**src/rtl/seq_scan_ctrl_pkg.sv**
```systemverilog
// Shared types and constants for the serial pattern-scan controller.
package seq_scan_ctrl_pkg;

    localparam int BYTE_BITS = 8;
    localparam int PAT_MAX   = 4;
    localparam int PAT_MIN   = 2;
    localparam int CNT_W     = 8;

    typedef enum logic [1:0] {
        StIdle,
        StLoad,
        StShift,
        StDone
    } state_e;

    function automatic logic [2:0] clamp_len(input logic [2:0] len);
        if (len < 3'(PAT_MIN)) begin
            return 3'(PAT_MIN);
        end
        if (len > 3'(PAT_MAX)) begin
            return 3'(PAT_MAX);
        end
        return len;
    endfunction

endpackage

```
**src/rtl/seq_scan_if.sv**
```systemverilog
// Control, byte-stream and status signals of the scan controller.
interface seq_scan_if;
    import seq_scan_ctrl_pkg::*;

    logic             start;
    logic [3:0]       pat;
    logic [2:0]       pat_len;
    logic [3:0]       frame_len;
    logic [7:0]       data_in;
    logic             data_valid;
    logic             data_ready;
    logic             match;
    logic [CNT_W-1:0] match_cnt;
    logic             busy;
    logic             done;

    modport master (
        output start, pat, pat_len, frame_len, data_in, data_valid,
        input  data_ready, match, match_cnt, busy, done
    );

    modport slave (
        input  start, pat, pat_len, frame_len, data_in, data_valid,
        output data_ready, match, match_cnt, busy, done
    );

endinterface

```
**src/rtl/seq_scan_ctrl_detector.sv**
```systemverilog
// Moore overlapping pattern detector; match is registered one cycle after the completing bit.
module seq_detector
    import seq_scan_ctrl_pkg::*;
(
    input  logic               clk,
    input  logic               rst,
    input  logic               clr,
    input  logic               bit_en,
    input  logic               bit_in,
    input  logic [PAT_MAX-1:0] pat,
    input  logic [2:0]         pat_len,
    output logic               match
);

    logic [PAT_MAX-1:0] hist_q, hist_d, mask;
    logic [2:0]         vcnt_q, vcnt_d;
    logic               match_q, match_d;

    always_comb begin
        mask    = '0;
        hist_d  = hist_q;
        vcnt_d  = vcnt_q;
        match_d = 1'b0;
        for (int i = 0; i < PAT_MAX; i++) begin
            if (i < int'(pat_len)) begin
                mask[i] = 1'b1;
            end
        end
        if (bit_en) begin
            // Newest bit lands in hist[0], matching pat[0] as the last bit in time.
            hist_d = {hist_q[PAT_MAX-2:0], bit_in};
            if (vcnt_q < 3'(PAT_MAX)) begin
                vcnt_d = vcnt_q + 3'd1;
            end
            match_d = (vcnt_d >= pat_len) && ((hist_d & mask) == (pat & mask));
        end
    end

    always_ff @(posedge clk or posedge rst) begin
        if (rst) begin
            hist_q  <= '0;
            vcnt_q  <= '0;
            match_q <= 1'b0;
        end else if (clr) begin
            hist_q  <= '0;
            vcnt_q  <= '0;
            match_q <= 1'b0;
        end else begin
            hist_q  <= hist_d;
            vcnt_q  <= vcnt_d;
            match_q <= match_d;
        end
    end

    assign match = match_q;

endmodule

```
**src/rtl/seq_scan_ctrl.sv**
```systemverilog
// Frame controller: accepts bytes, serialises them MSB first into the detector, counts matches.
module seq_scan_ctrl
    import seq_scan_ctrl_pkg::*;
(
    input logic       clk,
    input logic       rst,
    seq_scan_if.slave bus
);

    state_e           state_q, state_d;
    logic [3:0]       pat_q;
    logic [2:0]       len_q;
    logic [3:0]       flen_q;
    logic [7:0]       sh_q;
    logic [2:0]       bit_cnt_q;
    logic [3:0]       byte_idx_q;
    logic [CNT_W-1:0] cnt_q;
    logic             start_acc, load_xfer, bit_en, last_bit, last_byte, det_match;

    assign start_acc = (state_q == StIdle) && bus.start;
    assign last_bit  = (bit_cnt_q == 3'(BYTE_BITS - 1));
    // frame_len of 0 wraps to 15 here, giving a 16-byte frame.
    assign last_byte = (byte_idx_q == (flen_q - 4'd1));

    always_comb begin
        state_d   = state_q;
        load_xfer = 1'b0;
        bit_en    = 1'b0;
        case (state_q)
            StIdle: begin
                if (bus.start) begin
                    state_d = StLoad;
                end
            end
            StLoad: begin
                if (bus.data_valid) begin
                    load_xfer = 1'b1;
                    state_d   = StShift;
                end
            end
            StShift: begin
                bit_en = 1'b1;
                if (last_bit) begin
                    state_d = last_byte ? StDone : StLoad;
                end
            end
            StDone:  state_d = StIdle;
            default: state_d = StIdle;
        endcase
    end

    always_ff @(posedge clk or posedge rst) begin
        if (rst) begin
            state_q <= StIdle;
        end else begin
            state_q <= state_d;
        end
    end

    always_ff @(posedge clk or posedge rst) begin
        if (rst) begin
            pat_q      <= '0;
            len_q      <= 3'(PAT_MIN);
            flen_q     <= '0;
            sh_q       <= '0;
            bit_cnt_q  <= '0;
            byte_idx_q <= '0;
        end else if (start_acc) begin
            pat_q      <= bus.pat;
            len_q      <= clamp_len(bus.pat_len);
            flen_q     <= bus.frame_len;
            bit_cnt_q  <= '0;
            byte_idx_q <= '0;
        end else if (load_xfer) begin
            sh_q      <= bus.data_in;
            bit_cnt_q <= '0;
        end else if (bit_en) begin
            sh_q      <= {sh_q[6:0], 1'b0};
            bit_cnt_q <= bit_cnt_q + 3'd1;
            if (last_bit) begin
                byte_idx_q <= byte_idx_q + 4'd1;
            end
        end
    end

    // cnt_q trails the live match pulse by one cycle; the output adds the pulse back in.
    always_ff @(posedge clk or posedge rst) begin
        if (rst) begin
            cnt_q <= '0;
        end else if (start_acc) begin
            cnt_q <= '0;
        end else if (det_match) begin
            cnt_q <= cnt_q + CNT_W'(1);
        end
    end

    seq_detector u_det (
        .clk     (clk),
        .rst     (rst),
        .clr     (start_acc),
        .bit_en  (bit_en),
        .bit_in  (sh_q[7]),
        .pat     (pat_q),
        .pat_len (len_q),
        .match   (det_match)
    );

    assign bus.data_ready = (state_q == StLoad);
    assign bus.busy       = (state_q != StIdle);
    assign bus.done       = (state_q == StDone);
    assign bus.match      = det_match;
    assign bus.match_cnt  = cnt_q + CNT_W'(det_match);

endmodule

```
**src/flat_wrapper.sv**
```systemverilog
// flat-port wrapper written by rule: the top's interface ports become plain ports
module seq_scan_ctrl_flat import seq_scan_ctrl_pkg::*;
  (clk, rst, bus_start, bus_pat, bus_pat_len, bus_frame_len, bus_data_in, bus_data_valid, bus_data_ready, bus_match, bus_match_cnt, bus_busy, bus_done);
  seq_scan_if bus_i ();
  input logic clk;
  input logic rst;
  input wire logic [$bits(bus_i.start)-1:0] bus_start;
  input wire logic [$bits(bus_i.pat)-1:0] bus_pat;
  input wire logic [$bits(bus_i.pat_len)-1:0] bus_pat_len;
  input wire logic [$bits(bus_i.frame_len)-1:0] bus_frame_len;
  input wire logic [$bits(bus_i.data_in)-1:0] bus_data_in;
  input wire logic [$bits(bus_i.data_valid)-1:0] bus_data_valid;
  output wire logic [$bits(bus_i.data_ready)-1:0] bus_data_ready;
  output wire logic [$bits(bus_i.match)-1:0] bus_match;
  output wire logic [$bits(bus_i.match_cnt)-1:0] bus_match_cnt;
  output wire logic [$bits(bus_i.busy)-1:0] bus_busy;
  output wire logic [$bits(bus_i.done)-1:0] bus_done;
  assign bus_i.start = bus_start;
  assign bus_i.pat = bus_pat;
  assign bus_i.pat_len = bus_pat_len;
  assign bus_i.frame_len = bus_frame_len;
  assign bus_i.data_in = bus_data_in;
  assign bus_i.data_valid = bus_data_valid;
  assign bus_data_ready = bus_i.data_ready;
  assign bus_match = bus_i.match;
  assign bus_match_cnt = bus_i.match_cnt;
  assign bus_busy = bus_i.busy;
  assign bus_done = bus_i.done;
  seq_scan_ctrl u_core (.clk(clk), .rst(rst), .bus(bus_i));
endmodule
```
**config.mk**
```make
export PLATFORM = ihp-sg13g2
export DESIGN_NAME = seq_scan_ctrl_flat
export DESIGN_NICKNAME = d
export VERILOG_FILES = /design/src/rtl/seq_scan_ctrl_pkg.sv /design/src/rtl/seq_scan_if.sv /design/src/rtl/seq_scan_ctrl_detector.sv /design/src/rtl/seq_scan_ctrl.sv /design/src/flat_wrapper.sv
export SDC_FILE = /design/constraint.sdc
export NUM_CORES = 1
export LEC_CHECK = 0
export ABC_AREA = 1
export BUFFER_PORTS_ARGS = -buffer_cell sg13g2_buf_2
export CORE_ASPECT_RATIO = 1.75
export CORE_MARGIN = 20
export CORE_UTILIZATION = 54
export CTS_BUF_LIST = sg13g2_buf_4
export DETAILED_ROUTE_END_ITERATION = 12
export MAX_ROUTING_LAYER = Metal4
export PLACE_DENSITY = 0.78
export SYNTH_ARGS = -nofsm -noshare
export SYNTH_HDL_FRONTEND = slang
export SYNTH_HIERARCHICAL = 1
export SYNTH_SLANG_ARGS = --single-unit
```
**constraint.sdc**
```tcl
create_clock -name clk -period 1.55 [get_ports clk]
set_clock_uncertainty 0.1 [all_clocks]
set_input_delay 0 -clock clk [delete_from_list [all_inputs] [get_ports clk]]
set_output_delay 0 -clock clk [all_outputs]
set_load 0.02 [all_outputs]
```
==> results.yml, run 1 <==
outcome:
  outcome: "finished, final reports clean"
critical_path:
  required_ns: 1.56
  crit_chain: "inv_2 > nand2_2 > inv_1 > nor2_1 > nand2_1 > o21ai_1 > dlygate4sd3_1"
  critPathKind: "flop to flop"
  crit_start: "u_core/state_q[0]$_DFFE_PP0P_"
  rr_startpoint: "u_core/state_q[0]$_DFFE_PP0P_"
  cp_num_buf_inv: 3
  rr_worst_depth: 7
  crit_fanout: 5
  slowest_delay_ns: 0.40
  critical-path-top-delay-family: "buffers and inverters"
  cp-start-kind: "flop"
  cp_slowest_cell: "dlygate4sd3_1"
  ff2ff_setup_slack_ns: 0.20
  reg2reg_to: "u_core/sh_q[0]$_DFFE_PP0P_"
  end_kind: "flop"
  crit_arrival_ns: 1.36
yosys:
  synth-seq-cells: 43
  ys_seq_area_share_pct: 53.8
  ys_types: 25
  synthesis.nets: 268
  syn_area_um2: 3920
  syn_avg_cell_area_um2: 16.0
  ys_warn_count: 5
  synthCells: 245
die:
  initial_core_util_pct: 56.0
  die_x_um: 104
  rows: 29
  core_area_um2: 7000
  dieArea_um2: 15900
  io_pins: 35
  num_tap_cells: 0
  die_h_um: 153
final_layout:
  syn2layout_area_growth_pct: 23.2
  final_nets: 348
  stdcell_count: 328
  postLayoutCoreUtil_pct: 69.0
  diodes: 0
  drive_gt1_share_pct: 18.9
  final_cell_mix: "43 x inv_1, 43 x dfrbpq_1, 38 x nand2_1, 34 x buf_2, 23 x dlygate4sd3_1"
timing:
  rsz0062_at_grt: "no"
  hold_violations: 0
  fin_tns_setup_ns: 0
  fin_crit_ns: 1.35
  fmax_mhz: 741
  drv_fanout: 0
  setup_violations: 0
  period_share_pct: 87.0
  worst_pin_slew_ns: 0.199
  final_max_slew_viol_count: 0
  maxSlewHeadroom_pct: 92.1
clock_network:
  cts_root_buf: "buf_4"
  tritoncts: "built"
  cts_resized: 0
  cts_buffers: 9
  cts_buffer_depth: 2
  post_cts.repair.setup_buffers: 0
  cts_sinks: 43
  clkLatencyLatePin_ns: 0.23
  path_clk_slew_ns: 0.04
  h-tree-depth: 3
  cts_hold_buf: 23
job:
  cap_viol_max_count: 0
global_route:
  first_global_vias: 1806
  grt_max_degree: 9
  grt.total_usage_pct: 8.84
  overflow: 0
  antenna_found_initial: 0
  grt_pass1_wl_mm: 10.8
detailed_routing:
  dr.first_iter.drc_count: 78
  vias: 1780
  antenna_left: 0
  vias_per_cell: 5.43
  first_pass_iters: 4
  wire_per_inst_um: 20.7
  routed_wl_mm: 6.78
  route.detailed.drc: 0
hold_path:
  hp-class: "flop to flop"
  min_to: "u_core/bit_cnt_q[1]$_DFFE_PP0P_"
  min_from: "u_core/bit_cnt_q[1]$_DFFE_PP0P_"
  hold_depth: 2
pwr:
  p_per_area_nw_per_um2: 791
  power.leakage_nw: 163
  vdd_drop_max_uv: 5510
placed_design:
  numPortBuffers: 34
  dp_hpwl_mm: 5.01
  place.gp.congestion: 0.592
  place_inst: 291
==> report_power, final <==
group / internal [mW] / total [mW] / switching, mW
logic: 0.506 / 1.11 / 0.602
registers: 2.04 / 2.24 / 0.192
clock network: 0.223 / 0.473 / 0.250
==> cell usage after synthesis <==
library cell	number	area share [%]
xnor2_1	11	4.1
a21oi_1	10	2.3
a22oi_1	8	2.2
nor3_1	8	1.9
buf_2	2	0.46
nand3_1	4	0.93
o21ai_1	19	4.4
nand2b_1	2	0.46
a221oi_1	1	0.37
nor3_2	3	1.3
nand2_1	38	7.0
nand4_1	1	0.28
and2_1	2	0.46
buf_8	1	0.60
mux2_1	6	2.8
nand2_2	4	1.1
nor2b_2	4	1.3
inv_1	38	5.3
nor2_1	22	4.1
nor2b_1	4	0.93
nor2_2	4	1.1
nand3b_1	1	0.32
inv_2	4	0.74
xor2_1	5	1.9
dfrbpq_1	43	54
==> per-stage QoR <==
stage | setup WS [ns] | hold slack [ns] | instance area (um2) | power [mW]
2_1_floorplan | 0.408 | -0.000609 | 3920 | 3.05
3_3_place_gp | 0.393 | 0.0705 | 4290 | 3.28
3_5_place_dp | 0.346 | 0.0740 | 4290 | 3.32
4_1_cts | 0.234 | 0.201 | 4830 | 3.84
5_1_grt | 0.114 | 0.199 | 4830 | 4.04
6_report | 0.201 | 0.207 | 4830 | 3.82
==> area by class of cell <==
type                    count  area [um2]
repair buffers             72         793
clock buffers               9         131
multi-input cells         157        1530
inverters                  42         236
fillers                   345        2170
clock inverters             5        27.2
flip-flops and latches     43        2110
==> registers in the layout (all words and copies together), names as in the netlist <==
name	count
u_core/len_q	3
u_core/u_det/vcnt_q	3
u_core/cnt_q	8
u_core/flen_q	4
u_core/u_det/hist_q	3
u_core/state_q	2
u_core/byte_idx_q	4
u_core/pat_q	4
u_core/sh_q	8
u_core/u_det/match	1
u_core/bit_cnt_q	3
==> tightest hold or removal path: cells and delay by family (launching register included) <==
family	cells	cell delay, ns
flops	1	0.18
compound gates	1	0.06
simple gates	1	0.04
==> per-layer routing <==
metal | wire length (um) | global-route usage [%]
Metal2 | 4380 | 19.0
Metal3 | 2300 | 7.87
Metal4 | 105 | 0
Metal5 | 0 | -
==> how the worst max path moves through the flow <==
stage / end / slack (ns) / cells after the start
finish: u_core/sh_q[0]$_DFFE_PP0P_ / 0.20 / 7
global route: bus_match_cnt[7] / 0.11 / 8
CTS: u_core/sh_q[0]$_DFFE_PP0P_ / 0.23 / 7
detailed placement: u_core/len_q[2]$_DFFE_PP0P_ / 0.35 / 7
global placement: u_core/len_q[2]$_DFFE_PP0P_ / 0.39 / 7
floorplan: u_core/cnt_q[5]$_DFFE_PP0P_ / 0.41 / 6
==> cells by family after synthesis <==
kind of cell	share of synthesized area, %
xor+xnor	5.93
simple gates	21.1
flops	53.8
mux	2.78
buf+inv	7.09
compound gates	9.30
Power figures use the tool's default switching activity.
==> run 2: changes to the inputs <==
--- a/config.mk
+++ b/config.mk
@@ -8,12 +8,11 @@
 export ABC_AREA = 1
 export BUFFER_PORTS_ARGS = -buffer_cell sg13g2_buf_2
 export CORE_ASPECT_RATIO = 1.75
-export CORE_MARGIN = 20
-export CORE_UTILIZATION = 54
+export CORE_UTILIZATION = 55
 export CTS_BUF_LIST = sg13g2_buf_4
 export DETAILED_ROUTE_END_ITERATION = 12
 export MAX_ROUTING_LAYER = Metal4
-export PLACE_DENSITY = 0.78
+export PLACE_DENSITY = 0.79
 export SYNTH_ARGS = -nofsm -noshare
 export SYNTH_HDL_FRONTEND = slang
 export SYNTH_HIERARCHICAL = 1
==> constraint.sdc (replaced) <==
create_clock -name clk -period 1.55 [get_ports clk]
set_clock_uncertainty 0.1 [all_clocks]
set_input_delay 0.31 -clock clk [delete_from_list [all_inputs] [get_ports clk]]
set_output_delay 0.31 -clock clk [all_outputs]
set_load 0.02 [all_outputs]
==> run 2 against run 1 <==
Net effect:
- fmax is 9.2% lower
- register-to-register slack better by 0.099 ns
- total power is 1.3% lower
- flip-flop and latch count stayed put
- count of clock-buffer cells in the layout stayed put
- critical path depth stayed put
- critical path type is now flop to primary output
- critical endpoint is now bus_match_cnt[7]
- largest cell class unchanged
==> results.yml, run 2 (synthesized netlist as in run 1, its figures left out) <==
outcome:
  outcome: "finished, final reports clean"
job:
  cap_viol_max_count: 0
clock_network:
  cts_sinks: 43
  path_clk_slew_ns: 0.04
  cts_buffer_depth: 2
  cts_root_buf: "buf_4"
  clkLatencyLatePin_ns: 0.23
  tritoncts: "built"
  cts_buffers: 9
  cts_hold_buf: 0
  h-tree-depth: 3
critical_path:
  path_common_cell: "nand2_2"
  ff2ff_setup_slack_ns: 0.30
  rr_worst_depth: 7
  cp_num_buf_inv: 1
  required_ns: 1.14
  cp-start-kind: "flop"
  reg2reg_to: "u_core/len_q[0]$_DFFE_PP0P_"
  cp_slowest_cell: "dfrbpq_2"
  critPathKind: "flop to primary output"
  critical-path-top-delay-family: "simple AND/OR/NAND/NOR gates"
  slowest_delay_ns: 0.20
  crit_chain: "nand2_2 > nor2b_2 > nand2_2 > nor2_2 > nand4_1 > nand2_1 > buf_2"
  crit_fanout: 4
  rr_startpoint: "u_core/state_q[1]$_DFFE_PP0P_"
  crit_arrival_ns: 1.08
  end_kind: "primary output"
hold_path:
  hold_depth: 3
  min_to: "u_core/flen_q[2]$_DFFE_PP0P_"
  hp-class: "input port to flop"
  min_from: "bus_frame_len[2]"
detailed_routing:
  route.detailed.drc: 0
  first_pass_iters: 4
  wire_per_inst_um: 20.2
  dr.first_iter.drc_count: 85
  routed_wl_mm: 6.26
  antenna_left: 0
  vias: 1712
  vias_per_cell: 5.52
placed_design:
  dp_hpwl_mm: 4.91
  numPortBuffers: 34
  place.gp.congestion: 0.567
global_route:
  grt_max_degree: 9
  overflow: 0
  grt_pass1_wl_mm: 10.1
  grt.total_usage_pct: 9.01
  first_global_vias: 1631
  antenna_found_initial: 0
die:
  initial_core_util_pct: 56.4
  rows: 29
  io_pins: 35
  core_area_um2: 6950
  die_x_um: 98.8
  num_tap_cells: 0
  die_h_um: 147
  dieArea_um2: 14500
timing:
  drv_fanout: 0
  hold_violations: 0
  fmax_mhz: 673
  fin_tns_setup_ns: 0
  period_share_pct: 95.9
  maxSlewHeadroom_pct: 91.1
  setup_violations: 0
  worst_pin_slew_ns: 0.224
  fin_crit_ns: 1.49
  rsz0062_at_grt: "yes"
  final_max_slew_viol_count: 0
final_layout:
  layout_commonest_cell: "inv_1"
  final_cell_mix: "43 x inv_1, 40 x dfrbpq_1, 36 x nand2_1, 35 x buf_2, 22 x nor2_1"
  seqCellArea_um2: 2110
  drive_gt1_share_pct: 21.9
  fillerInstances: 365
  reg_top3: "u_core/cnt_q (8), u_core/sh_q (8)"
  diodes: 0
  multi_input_comb_area_um2: 1540
  syn2layout_area_growth_pct: 14.9
  final_nets: 330
pwr:
  p_per_area_nw_per_um2: 837
  vdd_drop_max_uv: 17400
  finalPower_mw: 3.77
  power.leakage_nw: 174
[run 2: changes by cell type in the layout (fill, tap and decap cells not counted)]
cell           previous run  this run
buf_1                    15        19
dlygate4sd3_1            23         0
dfrbpq_1                 43        40
buf_2                    34        35
nand2_2                   4         6
dfrbpq_2                  0         3
nand2_1                  38        36
[run 2: area by class of cell]
cell class	count	area share (%)
clock buffers	9	2.90
clock inverters	5	0.605
inverters	42	5.24
multi-input cells	157	34.2
flip-flops and latches	43	46.9
repair buffers	54	10.1
[run 2: worst min-delay path, stage by stage]
cell and delay, ns:
buf_2 0.06, nand2_1 0.04, o21ai_1 0.04
[run 2: report_power, final]
part           internal (mW)  switching [mW]
registers               2.05           0.185
logic                  0.466           0.601
clock network          0.223           0.247
[run 2: what timing repair did]
item | in CTS | in global routing
hold endpoints to repair | 0 | 0
pin swaps | 0 | 5
setup endpoints to repair | 2 | 4
gates resized for setup | 1 | 4
cloned | 0 | 0
setup buffers | 1 | 8
[run 2: worst max path at each step]
stage / depth (start not counted) / from / endpoint
final: 7 / u_core/u_det/match$_DFF_PP0_ / bus_match_cnt[7]
after global routing: 7 / u_core/u_det/match$_DFF_PP0_ / bus_match_cnt[7]
after CTS: 8 / u_core/u_det/match$_DFF_PP0_ / bus_match_cnt[6]
after detailed placement: 7 / bus_start / u_core/len_q[0]$_DFFE_PP0P_
after global placement: 7 / bus_start / u_core/len_q[0]$_DFFE_PP0P_
after floorplan: 7 / u_core/u_det/match$_DFF_PP0_ / bus_match_cnt[6]
[run 2: stage by stage]
step / instance area (um2) / utilization [%] / hold WS, ns / cells / setup WS (ns)
finish: 4500 / 64.8 / 0.149 / 310 / 0.0640
CTS: 4430 / 63.8 / 0.138 / 302 / 0.0225
global route: 4500 / 64.8 / 0.150 / 310 / -0.0239
global placement: 4270 / 61.4 / 0.186 / 287 / 0.278
detailed placement: 4270 / 61.4 / 0.193 / 287 / 0.243
floorplan: 3920 / - / 0.169 / 245 / 0.299
[run 2: layer usage]
metal / share of wire (%) / GRT usage (%) / vias to the layer above / wire length (um)
Metal2: 61 / 18.7 / 733 / 3830
Metal1: - / - / 945 / -
Metal5: 0 / - / - / 0
Metal4: 2.4 / 0 / 0 / 152
Metal3: 36 / 8.52 / 34 / 2270
==> run 3: changes to the inputs <==
--- a/config.mk
+++ b/config.mk
@@ -8,11 +8,9 @@
 export ABC_AREA = 1
 export BUFFER_PORTS_ARGS = -buffer_cell sg13g2_buf_2
 export CORE_ASPECT_RATIO = 1.75
-export CORE_UTILIZATION = 55
+export CORE_UTILIZATION = 43
 export CTS_BUF_LIST = sg13g2_buf_4
 export DETAILED_ROUTE_END_ITERATION = 12
-export MAX_ROUTING_LAYER = Metal4
-export PLACE_DENSITY = 0.79
 export SYNTH_ARGS = -nofsm -noshare
 export SYNTH_HDL_FRONTEND = slang
 export SYNTH_HIERARCHICAL = 1
==> run 3 against run 2 <==
Net effect:
- global-route usage shrank 3.2 points
- highest routed layer unchanged
- die area grew 19%
- sequential power hardly changed
- first-iteration DRC count up 55%
- fmax increased by 0.68%
- utilization fell by 15 points
- largest cell class unchanged
- flip-flop and latch count unchanged
- via count stayed put
- count of clock-buffer cells in the layout unchanged
- critical path depth up 1
- clock power is essentially flat
- setup slack improved by 0.010 ns
==> results.yml, run 3 (synthesized netlist as in run 1, its figures left out) <==
outcome:
  outcome: "finished, final reports clean"
critical_path:
  crit_arrival_ns: 1.07
  crit_fanout: 4
  slowest_delay_ns: 0.21
  cp_slowest_cell: "dfrbpq_2"
  path_common_cell: "nand2_2"
  end_kind: "primary output"
  cp-start-kind: "flop"
  critPathKind: "flop to primary output"
  required_ns: 1.14
  crit_chain: "nand2_2 > nor2b_2 > nand2_2 > nor2_2 > nand2_2 > xor2_1 > inv_1 > buf_2"
global_route:
  first_global_vias: 1739
  grt_max_degree: 9
  antenna_found_initial: 0
  grt.total_usage_pct: 5.86
  overflow: 0
  grt_pass1_wl_mm: 10.9
timing:
  fin_ws_ns: 0.0740
  maxSlewHeadroom_pct: 90.8
  period_share_pct: 95.2
  final_max_slew_viol_count: 0
  fin_tns_setup_ns: 0
  hold_violations: 0
  worst_pin_slew_ns: 0.232
  fin_crit_ns: 1.48
  drv_fanout: 0
  rsz0062_at_grt: "yes"
  fmax_mhz: 678
  whs_ns: 0.150
  setup_violations: 0
final_layout:
  postLayoutCoreUtil_pct: 50.3
  final_nets: 327
  final_cell_mix: "43 x inv_1, 41 x dfrbpq_1, 39 x buf_2, 36 x nand2_1, 22 x nor2_1"
  syn2layout_area_growth_pct: 14.5
  reg_top3: "u_core/cnt_q (8), u_core/sh_q (8)"
  diodes: 0
  layout_commonest_cell: "inv_1"
  drive_gt1_share_pct: 23.1
pwr:
  p_seq_share_pct: 59.3
  clockPowerShare_pct: 12.5
  p_per_area_nw_per_um2: 843
  power.internal_mw: 2.74
  power_frac_comb_pct: 28.2
  netSwitchingFraction_pct: 27.6
  power.leakage_nw: 291
  p_sw_mw: 1.04
  vdd_drop_max_uv: 9960
die:
  initial_core_util_pct: 43.9
  rows: 33
  io_pins: 35
  core_area_um2: 8920
  num_tap_cells: 0
  die_h_um: 161
  dieArea_um2: 17300
  die_x_um: 107
detailed_routing:
  routed_wl_mm: 6.59
  first_pass_iters: 4
  route.detailed.drc: 0
  vias_per_cell: 5.58
  wire_per_inst_um: 21.5
  vias: 1712
  antenna_left: 0
  dr.first_iter.drc_count: 132
job:
  cap_viol_max_count: 0
clock_network:
  path_clk_slew_ns: 0.05
  h-tree-depth: 3
  cts_hold_buf: 0
  cts_buffer_depth: 2
  clkLatencyLatePin_ns: 0.23
  cts_sinks: 43
  cts_root_buf: "buf_4"
  tritoncts: "built"
  cts_buffers: 9
placed_design:
  dp_hpwl_mm: 5.09
  place.gp.congestion: 0.472
  numPortBuffers: 34
  dpl_worst_slack_ns: 0.242
hold_path:
  hp-class: "input port to flop"
run 3: per-layer routing:
layer / vias up / track usage [%] / routed length, um
Metal4: 0 / 0 / 106
Metal2: 755 / 17.1 / 4160
Metal3: 21 / 7.24 / 2330
Metal1: 936 / - / -
Metal5: - / 0 / 0
run 3: area by class of cell:
class	instances	area, um2
clock buffer	9	131
clock inverter	5	27.2
fill	559	4440
multi-input combinational	157	1540
timing repair buffer	51	441
inverter	42	236
sequential	43	2110
run 3: repair_timing:
action	in CTS	in global routing
setup endpoints to repair	1	4
pin swaps	1	1
resized for setup	1	3
setup buffers	1	3
gates cloned	0	0
run 3: worst max-delay path: cells and delay by family (launching register included):
| kind | cells | cell delay [ns] |
|---|---|---|
| flops | 1 | 0.21 |
| buf+inv | 2 | 0.15 |
| xor+xnor | 1 | 0.11 |
| simple gates | 5 | 0.38 |
run 3: worst paths after layout:
check                           cells past startpoint                      endpoint  slack, ns                           from
worst max-delay path                                8              bus_match_cnt[6]       0.07   u_core/u_det/match$_DFF_PP0_
worst min-delay path                                3    u_core/sh_q[0]$_DFFE_PP0P_       0.15                 bus_data_in[0]
worst max register to register                      6  u_core/u_det/match$_DFF_PP0_       0.35  u_core/state_q[1]$_DFFE_PP0P_
worst min register to register                      2    u_core/sh_q[0]$_DFFE_PP0P_       0.20     u_core/sh_q[0]$_DFFE_PP0P_
max in group asynchronous                           4    u_core/sh_q[1]$_DFFE_PP0P_       0.73                            rst
min in group asynchronous                           2   u_core/pat_q[1]$_DFFE_PP0P_       0.25                            rst
run 3: power groups by stage:
stage	Clock (mW)	Sequential (mW)	Combinational (mW)
final	0.472	2.24	1.07
after global routing	0.538	2.28	1.22
after CTS	0.491	2.24	1.07
after detailed placement	0	2.26	1.06
after global placement	0	2.25	1.05
after floorplan	0	2.21	0.842
run 3: per-stage QoR:
stage                     power, mW  std cells  instance area, um2
after CTS                      3.80        304                4450
final                          3.78        307                4490
after global routing           4.03        307                4490
after detailed placement       3.32        289                4290
after floorplan                3.05        245                3920
after global placement         3.30        289                4290
